### src/rtl/pc_fetch_unit.sv
// -----------------------------------------------------------------------------
// pc_fetch_unit
//
// Program-counter and instruction-fetch stage. Holds the fetch PC, issues
// req/ack reads to instruction memory and presents the fetched instruction
// together with its address to decode/execute. The pc output also feeds the
// operand-B select as the PC-relative ALU source.
//
// Handles downstream stall, single-cycle branch redirects and squashing of
// fetches that are in flight when a redirect arrives.
//
// Build option:
//   MISALIGN_TRAP_EN  defined   : a branch target with target[1:0] != 0 is
//                                 replaced by TRAP_VECTOR and misalign_err
//                                 pulses for one cycle.
//                     undefined : target[1:0] is forced to 2'b00 and
//                                 misalign_err is always 0.
//
// Ports:
//   clk            in   1   single clock, all state on rising edge
//   rst            in   1   synchronous, active-high reset
//   stall          in   1   downstream not ready; hold current instr
//   branch_taken   in   1   redirect request, single-cycle pulse
//   branch_target  in   32  redirect address, valid with branch_taken
//   imem_req       out  1   fetch request to instruction memory
//   imem_addr      out  32  fetch address, stable while imem_req=1
//   imem_ack       in   1   read complete; imem_rdata valid this cycle
//   imem_rdata     in   32  instruction word
//   instr          out  32  fetched instruction
//   instr_valid    out  1   instr/pc valid; consumed when instr_valid & ~stall
//   pc             out  32  address of instr
//   misalign_err   out  1   one-cycle pulse on misaligned branch target
// -----------------------------------------------------------------------------
module pc_fetch_unit #(
  parameter logic [31:0] RESET_VECTOR = 32'h0000_0000,
`ifdef MISALIGN_TRAP_EN
  parameter logic [31:0] TRAP_VECTOR  = 32'h0000_0100,
`endif
  parameter int unsigned PC_STEP      = 4
) (
  input  logic        clk,
  input  logic        rst,
  input  logic        stall,
  input  logic        branch_taken,
  input  logic [31:0] branch_target,
  output logic        imem_req,
  output logic [31:0] imem_addr,
  input  logic        imem_ack,
  input  logic [31:0] imem_rdata,
  output logic [31:0] instr,
  output logic        instr_valid,
  output logic [31:0] pc,
  output logic        misalign_err
);

  typedef enum logic [1:0] {
    S_RST   = 2'd0,
    S_FETCH = 2'd1,
    S_VALID = 2'd2
  } state_t;

  state_t      r_state;
  logic [31:0] r_fetch_pc;
  logic        r_redirect_pend;
  logic [31:0] r_target;
  logic        r_imem_req;
  logic [31:0] r_imem_addr;
  logic [31:0] r_instr;
  logic        r_instr_valid;
  logic [31:0] r_pc;
  logic        r_misalign_err;

  logic        w_misaligned;
  logic [31:0] w_branch_dest;
  logic [31:0] w_redirect_dest;
  logic [31:0] w_seq_pc;

`ifdef MISALIGN_TRAP_EN
  assign w_misaligned  = |branch_target[1:0];
  assign w_branch_dest = w_misaligned ? TRAP_VECTOR : branch_target;
`else
  assign w_misaligned  = 1'b0;
  assign w_branch_dest = branch_target & ~32'h0000_0003;
`endif

  // A fresh branch this cycle takes priority over a redirect latched earlier
  // while the fetch was still waiting for its ack.
  assign w_redirect_dest = branch_taken ? w_branch_dest : r_target;

  // Wraps modulo 2^32: 32'hFFFF_FFFC + 4 -> 32'h0000_0000.
  assign w_seq_pc = r_fetch_pc + 32'(PC_STEP);

  // NOTE: reset is sampled on the clock edge only (synchronous); an ack that
  // arrives while rst is high therefore never reaches the FSM.
  always_ff @(posedge clk) begin
    if (rst) begin
      r_state         <= S_RST;
      r_fetch_pc      <= RESET_VECTOR;
      r_redirect_pend <= 1'b0;
      r_target        <= RESET_VECTOR;
      r_imem_req      <= 1'b0;
      r_imem_addr     <= RESET_VECTOR;
      r_instr         <= 32'h0;
      r_instr_valid   <= 1'b0;
      r_pc            <= RESET_VECTOR;
      r_misalign_err  <= 1'b0;
    end else begin
      // NOTE: every state register uses non-blocking assignment so all of
      // them update together from the values seen before this edge.
      // Branches are ignored in S_RST, so no error pulse can start there.
      r_misalign_err <= branch_taken && w_misaligned && (r_state != S_RST);

      case (r_state)
        S_RST: begin
          r_state     <= S_FETCH;
          r_imem_req  <= 1'b1;
          r_imem_addr <= r_fetch_pc;
        end

        S_FETCH: begin
          if (imem_ack) begin
            if (branch_taken || r_redirect_pend) begin
              // Returned word belongs to the wrong path: drop it and
              // re-issue the request at the redirect address.
              r_fetch_pc      <= w_redirect_dest;
              r_imem_addr     <= w_redirect_dest;
              r_redirect_pend <= 1'b0;
            end else begin
              r_instr       <= imem_rdata;
              r_pc          <= r_fetch_pc;
              r_instr_valid <= 1'b1;
              r_fetch_pc    <= w_seq_pc;
              r_imem_req    <= 1'b0;
              r_state       <= S_VALID;
            end
          end else if (branch_taken) begin
            // The request must stay stable until acked, so only remember
            // where to go once the in-flight read completes.
            r_redirect_pend <= 1'b1;
            r_target        <= w_branch_dest;
          end
        end

        S_VALID: begin
          if (branch_taken) begin
            // Squash the presented instruction even if downstream stalls.
            r_instr_valid <= 1'b0;
            r_fetch_pc    <= w_branch_dest;
            r_imem_req    <= 1'b1;
            r_imem_addr   <= w_branch_dest;
            r_state       <= S_FETCH;
          end else if (!stall) begin
            r_instr_valid <= 1'b0;
            r_imem_req    <= 1'b1;
            r_imem_addr   <= r_fetch_pc;
            r_state       <= S_FETCH;
          end
        end

        default: begin
          r_state <= S_RST;
        end
      endcase
    end
  end

  assign imem_req     = r_imem_req;
  assign imem_addr    = r_imem_addr;
  assign instr        = r_instr;
  assign instr_valid  = r_instr_valid;
  assign pc           = r_pc;
  assign misalign_err = r_misalign_err;

endmodule
### config.mk
export PLATFORM = ihp-sg13g2
export DESIGN_NAME = pc_fetch_unit
export DESIGN_NICKNAME = d
export VERILOG_FILES = /design/src/rtl/pc_fetch_unit.sv
export SDC_FILE = /design/constraint.sdc
export NUM_CORES = 1
export LEC_CHECK = 0
export ABC_AREA = 1
export BUFFER_PORTS_ARGS = -buffer_cell sg13g2_buf_2
export CAP_MARGIN = 20
export CORE_MARGIN = 20
export CORE_UTILIZATION = 61
export CTS_CLUSTER_SIZE = 5
export DETAILED_ROUTE_END_ITERATION = 6
export PLACE_DENSITY = 0.95
export SKIP_LAST_GASP = 1
export SLEW_MARGIN = 10
export SYNTH_ARGS = -nofsm -noshare
export SYNTH_HDL_FRONTEND = slang
export SYNTH_SLANG_ARGS = --single-unit
### constraint.sdc
create_clock -name clk -period 5.8 [get_ports clk]
set_input_delay 0.29 -clock clk [delete_from_list [all_inputs] [get_ports clk]]
set_output_delay 0.29 -clock clk [all_outputs]
set_load 0.05 [all_outputs]
Yosys cells after proc, flatten, opt, wreduce, memory -nomap -nowiden

Cells that the tools add are included.

Word-level logic and storage cells: 61
Output and inout bits: 99
Bits of input ports: 69
Flip-flop bits (word level): 165

$add $sub $neg: 1
Mux-type cells: 28
Reduce and logical (&&, ||, !) cells: 13
Equal/unequal tests: 8
Bitwise gates (word level): 2

Operators with widths:

| cell                                                 | number |
|---|---|
| two-way mux 32 bit                                   | 8 |
| case mux 32 bit (3 select lines)                     | 1 |
| case mux 32 bit (2 select lines)                     | 1 |
| adder 32 x 3 -> 32 bit (second input constant)       | 1 |
| AND reduction 3 bit                                  | 4 |
| AND reduction 4 bit                                  | 3 |
| two-way mux 1 bit                                    | 11 |
| two-way mux 2 bit                                    | 4 |
| != test 2 bit (second input constant)                | 4 |
| case mux 2 bit (3 select lines)                      | 1 |
| nonzero test 2 bit                                   | 2 |
| != test 3 bit (second input constant)                | 1 |
| case mux 1 bit (3 select lines)                      | 1 |
| nonzero test 3 bit                                   | 1 |
| equality test 2 x 1 -> 1 bit (second input constant) | 1 |
| equality test 2 bit (second input constant)          | 1 |
| logical NOT 2 bit                                    | 1 |
| != test 2 x 1 -> 1 bit (second input constant)       | 1 |
| inverter 1 bit                                       | 2 |
| case mux 1 bit (2 select lines)                      | 1 |
| AND reduction 2 bit                                  | 1 |
| logical OR 1 bit                                     | 1 |

Longest topological paths before layout

Gate-level depths: netlist of run 1.

Word-level depth: 4
Depth in mapped cells: 18
Mapped depth without buffers: 16

Worst setup path before layout of run 1

Ideal clock, no wire load.

Path type: flip-flop to flip-flop
Start point: register r_fetch_pc[2]
End point: register r_fetch_pc[31]
Library setup time: 125 ps
Slack: 3,551 ps
Cell stages (with the launch flop): 18
Arrival time: 2,124 ps
Required time: 5,675 ps
Buffers on the path: 2
Clock period less this slack: 2,249 ps
Cell sequence: dfrbpq_1 > nand2_2 > nor3_2 > nand4_1 > nor3_2 > nand4_1 > nor3_2 > nand4_1 > buf_4 > nor3_2 > nand4_1 > buf_4 > nor3_2 > nand3_1 > nand2_1 > nand3_1 > nand2_1 > a21oi_2

Cells in the longest elaborated chain, start to end: 4

RTL lines:

| item                             | line | RTL |
|---|---|---|
| start, declared                  | 63   | `logic [31:0] r_fetch_pc;` |
| start signal, assigned           | 125  | `r_fetch_pc <= w_redirect_dest;` |
| start signal, assigned           | 132  | `r_fetch_pc <= w_seq_pc;` |
| start signal, assigned           | 148  | `r_fetch_pc <= w_branch_dest;` |
| adder 32 x 3 -> 32 bit           | 91   | `assign w_seq_pc = r_fetch_pc + 32'(PC_STEP);` |
| two-way mux 32 bit               | 122  | `if (branch_taken \|\| r_redirect_pend) begin` |
| two-way mux 32 bit               | 121  | `if (imem_ack) begin` |
| case mux 32 bit (2 select lines) | 113  | `case (r_state)` |

No other way between the ends. The select of a mux whose other input is x is not followed.
A chain may end at the register's enable or synchronous reset.

Final worst setup path of run 1

Start point: register r_fetch_pc[2]
End point: register r_fetch_pc[28]

The elaborated chain is that of the path after synthesis.

==> summary.md, run 1 <==
| Metric | Value |
|---|---|
| Postcts setup bufs | `0` |
| Vias in the first global route | `8,317` |
| Cells after synthesis | `1,021` |
| Least-Margin Pin Slew | `0.4349 ns` |
| Wire per inst | `24.81 µm` |
| Layout net count | `1,490` |
| Setup crit start | `r_fetch_pc[2]` |
| Synth top area share | `53.02%` |
| CTS sink cnt | `165` |
| CTS root buf | `buf_8` |
| GRT Residual Overflow | `0` |
| Final RePlAce weighted congestion | `0.5831` |
| Startpoint types | `register` |
| Area Overhead vs Synth | `28.50%` |
| Status | `finished with violations` |
| ANT cells | `0` |
| Yosys reg bits | `165` |
| Initial DRT Pass Iterations | `5` |
| Placed insts | `1,370` |
| Final Hold Viols | `0` |
| Most common cell after layout, fill and taps aside | `o21ai_1` |
| Fmax | `312.3 MHz` |
| Antenna-violating nets left | `0` |
| N_taps | `0` |
| Area contributors post-synth | `dfrbpq_1, o21ai_1, a21oi_1` |
| Sequential fraction of the synthesis area | `53.02%` |
| Vias/cell | `6.001` |
| Maximum number of pins on one net before global-route repair | `17` |
| Count of cell types in the netlist | `27` |
| Cell Area, Synth | `15,250 µm²` |
| Crit Path Max Fanout | `8` |
| First-pass GRT wire length | `54.60 mm` |
| TritonCTS buffer count | `49` |
| Max IR drop VDD | `2.802 mV` |
| Post-CTS sizing | `0` |
| Clock buffer depth | `3` |
| # fillers | `937` |
| Pleak | `0.4550 µW` |
| Htree depth | `5` |
| Clk slew on worst S/H paths | `0.03 ns` |
| Initial antenna violation count | `0` |
| I/O Pins | `168` |
| DR iter-0 viols | `756` |
| Worst setup path class | `reg2reg` |
| Slew Limit Fails | `0` |
| Final WL | `35.33 mm` |
| Clock skew | `0.008795 ns` |
| Number of hold buffers added after cts | `0` |
| Via count | `8,545` |
| Worst r2r src | `r_fetch_pc[2]` |
| Initial Util | `62.30%` |
| Drt drc | `0` |
| CTS tree | `done` |
| DP HPWL | `26.53 mm` |
| CP Data Required Time | `6.05 ns` |
| Hold Worst Slack | `0.06688 ns` |
| Full die area | `39,240 µm²` |
| Worst hold path class | `in2reg` |
| Syn_area_per_cell | `14.93 µm²` |
| Max-Cap Viols | `0` |
| Power per cell area | `175.0 nW/µm²` |
| Final setup margin | `2.598 ns` |
| Failing checks | `fanout limit` |
| PortBufs | `164` |
| Share of layout cells above drive strength 1 | `15.52%` |
| Area leader, netlist | `dfrbpq_1` |
| Max transition margin | `82.66%` |
| Fin crit period | `3.202 ns` |
| Hold Startpoint | `rst` |
| Commonest cells after routing, fill and taps aside | `o21ai_1, a21oi_1, dfrbpq_1, tiehi, buf_2` |
| Pwr Total | `3429 µW` |
| Non-Filler Instances | `1,424` |
| Num rows | `41` |
| Ys Warns | `1` |
| Worst Setup End Kind | `register` |
| Final setup violation count | `0` |
| RSZ-0062 raised after global routing | `false` |
| Tcrit/Tclk final | `55.21%` |
| Post-place setup slack | `2.730 ns` |
| Chip Height | `198.1 µm` |
| Total GRT Usage | `11.95%` |
| Pins over their fanout limit | `1` |
| Worst EP arrival | `3.45 ns` |
| Clock Latency Late Sink | `0.38 ns` |
| Die W | `198.1 µm` |
| Core region area | `24,470 µm²` |
| Setup_tns | `0 ns` |
[routing by layer]
metal	routed length [µm]	up-vias	share of wire, %	global-route usage, %
Metal5	103	-	0.29	0.05347
Metal4	2926	8	8.3	0.8670
Metal3	15440	482	44	18.38
Metal2	16860	3827	48	29.92
Metal1	-	4228	-	-
[metrics by stage]
| stage | util, % | cell area, µm² |
|---|---|---|
| global placement | 73.79 | 18060 |
| floorplan | - | 16440 |
| CTS | 80.05 | 19590 |
| global route | 80.05 | 19590 |
| finish | 80.05 | 19590 |
| detailed placement | 73.79 | 18060 |
[critical path: stages (launching register included)]
cell and delay (ns):
dfrbpq_1 0.23, nand2_2 0.10, nor3_2 0.13, nand4_1 0.25
nor3_2 0.17, nand4_1 0.24, nor3_2 0.22, nand4_1 0.31
nor3_2 0.23, nand4_1 0.37, nor3_2 0.36, nand3_1 0.22
nand3_1 0.09, nand2_1 0.06, nand2_1 0.04, a21oi_1 0.06
[logic make-up (layout without fill, tap and decap cells)]
kind of cell           count (synthesis)  in the layout  share of synthesized area (%)
XOR/XNOR                               7              7                         0.6665
other                                  2            166                        0.09521
flip-flops                           165            165                          53.02
AND/OR/NAND/NOR                      171            171                          9.069
buffers and inverters                234            473                          9.462
AO/OA/AOI/OAI                        442            442                          27.68
[final timing paths]
kind         cells after the start  slack, ns              to
max                             15       2.60  r_fetch_pc[28]
min                              2       0.07    imem_addr[2]
max reg2reg                     15       2.60  r_fetch_pc[28]
min reg2reg                      2       0.28     r_target[0]
[cells in the mapped netlist]
cell	n
a21o_1	4
a21oi_1	177
a21oi_2	1
a221oi_1	21
a22oi_1	43
and2_1	2
and3_1	1
buf_1	80
buf_2	1
buf_4	2
dfrbpq_1	165
inv_1	150
inv_2	1
nand2_1	90
nand2_2	1
nand2b_1	2
nand3_1	16
nand4_1	6
nor2_1	34
nor2b_1	7
nor3_1	6
nor3_2	5
o21ai_1	196
or3_1	1
tiehi	1
tielo	1
xnor2_1	7
[sequential cells by signal, summed over array words and instances, names as in the netlist]
register	cells
r_target	32
instr	32
r_state	2
r_redirect_pend	1
imem_addr	32
r_fetch_pc	32
instr_valid	1
imem_req	1
pc	32
[power breakdown]
group	switching (µW)	internal (µW)	total (µW)
combinational	360	136	496
sequential	46.2	1690	1740
clock	375	820	1200
total	782	2650	3430
[area by class of cell]
| cell class | instances | area (µm²) | area share, % |
|---|---|---|---|
| clock inverter | 5 | 27.22 | 0.1389 |
| inverter | 151 | 823.7 | 4.204 |
| timing repair buffer | 268 | 2243 | 11.45 |
| sequential | 165 | 8083 | 41.26 |
| multi-input combinational | 620 | 5706 | 29.13 |
| tie | 166 | 1205 | 6.149 |
| clock buffer | 49 | 1504 | 7.677 |
No activity file was read; power rests on OpenSTA's default activity.
==> run 2, diff against run 1 <==
--- a/config.mk
+++ b/config.mk
@@ -9,10 +9,10 @@
 export BUFFER_PORTS_ARGS = -buffer_cell sg13g2_buf_2
 export CAP_MARGIN = 20
 export CORE_MARGIN = 20
-export CORE_UTILIZATION = 61
+export CORE_UTILIZATION = 56
 export CTS_CLUSTER_SIZE = 5
 export DETAILED_ROUTE_END_ITERATION = 6
-export PLACE_DENSITY = 0.95
+export PLACE_DENSITY = 0.92
 export SKIP_LAST_GASP = 1
 export SLEW_MARGIN = 10
 export SYNTH_ARGS = -nofsm -noshare
==> constraint.sdc (replaced) <==
create_clock -name clk -period 3.2 [get_ports clk]
set_input_delay 0.16 -clock clk [delete_from_list [all_inputs] [get_ports clk]]
set_output_delay 0.16 -clock clk [all_outputs]
set_load 0.05 [all_outputs]
==> summary.md, run 2 (synthesis results as in run 1) <==
| Metric | Value |
|---|---|
| Max transition margin | `81.37%` |
| Full die area | `42,030 µm²` |
| Final RePlAce weighted congestion | `0.5817` |
| Worst EP arrival | `3.11 ns` |
| Fmax | `347.5 MHz` |
| Setup_tns | `0 ns` |
| I/O Pins | `168` |
| Clock Latency Late Sink | `0.37 ns` |
| Post-place setup slack | `0.3577 ns` |
| Max-Cap Viols | `0` |
| Pleak | `0.5316 µW` |
| DR iter-0 viols | `711` |
| First-pass GRT wire length | `59.46 mm` |
| Final Hold Viols | `0` |
| Failing checks | `fanout limit` |
| CP Data Required Time | `3.43 ns` |
| Worst hold path class | `in2reg` |
| Hold Worst Slack | `0.03838 ns` |
| Tcrit/Tclk final | `89.92%` |
| CTS tree | `done` |
| Crit Path Max Fanout | `8` |
| Area Overhead vs Synth | `32.13%` |
| Wire per inst | `26.66 µm` |
| Flop pwr share | `50.4%` |
| Clock skew | `0.008458 ns` |
| Htree depth | `5` |
| Worst Setup End Kind | `register` |
| Worst setup path class | `reg2reg` |
| Most common cell after layout, fill and taps aside | `o21ai_1` |
| Least-Margin Pin Slew | `0.4671 ns` |
| Chip Height | `205 µm` |
| GRT Residual Overflow | `0` |
| PortBufs | `164` |
| # fillers | `1,047` |
| Status | `finished with violations` |
| Pwr Total | `6262 µW` |
| Psw | `1442 µW` |
| Total GRT Usage | `12.20%` |
| Final WL | `38.85 mm` |
| CTS sink cnt | `165` |
| Clock buffer depth | `3` |
| Startpoint types | `register` |
| Power per cell area | `310.9 nW/µm²` |
| Combinational share of power | `15.0%` |
| RSZ-0062 raised after global routing | `false` |
| Area of the multi-input gates | `5706 µm²` |
| Fin crit period | `2.877 ns` |
| FF/Latch Area | `8083 µm²` |
| Initial Util | `58.33%` |
| Initial antenna violation count | `0` |
| Max IR drop VDD | `7.566 mV` |
| Commonest cells after routing, fill and taps aside | `o21ai_1, a21oi_1, buf_2, dfrbpq_1, tiehi` |
| Layout net count | `1,523` |
| Slew Limit Fails | `0` |
| Drt drc | `0` |
| Clk slew on worst S/H paths | `0.03 ns` |
| Sw Ratio | `23.03%` |
| TritonCTS buffer count | `49` |
| Post-CTS sizing | `0` |
| Vias/cell | `6.154` |
| Via count | `8,966` |
| DP HPWL | `27.46 mm` |
| Final setup margin | `0.3225 ns` |
| Maximum number of pins on one net before global-route repair | `17` |
| CTS root buf | `buf_8` |
| Clk network pwr share | `34.6%` |
| Pins over their fanout limit | `1` |
| Share of layout cells above drive strength 1 | `15.37%` |
| N_taps | `0` |
| Vias in the first global route | `8,771` |
| Initial DRT Pass Iterations | `5` |
| Pint | `4820 µW` |
| Antenna-violating nets left | `0` |
| Final setup violation count | `0` |
| ANT cells | `0` |
| Die W | `205 µm` |
| Num rows | `42` |
| Core region area | `26,140 µm²` |
## run 2: cell count changes in the layout (fill, tap and decap cells not counted)
cell	before	now
dlygate4sd3_1	0	34
buf_1	104	100
buf_2	164	167
## run 2: layout make-up
type	instances	share of cell area [%]
tie cells	166	5.980
clock buffers	49	7.466
flip-flops and latches	165	40.12
multi-input cells	620	28.33
repair buffers	301	13.88
clock inverters	5	0.1351
inverters	151	4.089
## run 2: path summary, 6_finish.rpt
path                          start             end  slack, ns  cells after the start
hold reg to reg         r_target[1]     r_target[1]       0.28                      2
hold / removal    branch_target[20]  r_fetch_pc[20]       0.04                      3
setup / recovery      r_fetch_pc[2]  r_fetch_pc[28]       0.32                     17
setup reg to reg      r_fetch_pc[2]  r_fetch_pc[28]       0.32                     17
## run 2: through the flow
step / area, µm² / std cells / utilization, %
finish: 20150 / 1457 / 77.07
global route: 20150 / 1457 / 77.07
CTS: 20130 / 1455 / 77.01
detailed placement: 18040 / 1367 / 69.03
global placement: 18040 / 1367 / 69.03
floorplan: 16440 / 1185 / -
## run 2: power by group through the flow
stage,clock network [µW],logic (µW),registers (µW)
after global routing,2260,1010,3170
after CTS,2170,911,3150
after floorplan,0,375,3370
final,2170,938,3160
after detailed placement,0,877,3170
after global placement,0,856,3170
## run 2: layer usage
| layer | routed length, µm | share of wire [%] | global-route usage, % |
|---|---|---|---|
| Metal2 | 18410 | 47 | 30.69 |
| Metal4 | 3579 | 9.2 | 0.9270 |
| Metal5 | 137 | 0.35 | 0 |
| Metal3 | 16720 | 43 | 18.63 |
## run 2: worst max-delay path: stages, from the launching register on
cell	delay (ns)
dfrbpq_1	0.24
nand2_2	0.11
nor3_2	0.15
nand4_1	0.26
nor3_2	0.18
nand4_1	0.14
buf_2	0.13
nor3_2	0.17
nand4_1	0.29
nor3_2	0.22
nand4_1	0.20
nor3_2	0.26
nand2_1	0.09
nand2_1	0.05
nand3_1	0.07
nand2_1	0.05
nand2_1	0.06
a21oi_1	0.08
## run 2: repair_timing
item                                    4_1_cts  5_1_grt
endpoints found under the setup margin        0        3
endpoints found under the hold margin        36        0
hold buffers                                 34        0
setup buffers                                 0        2
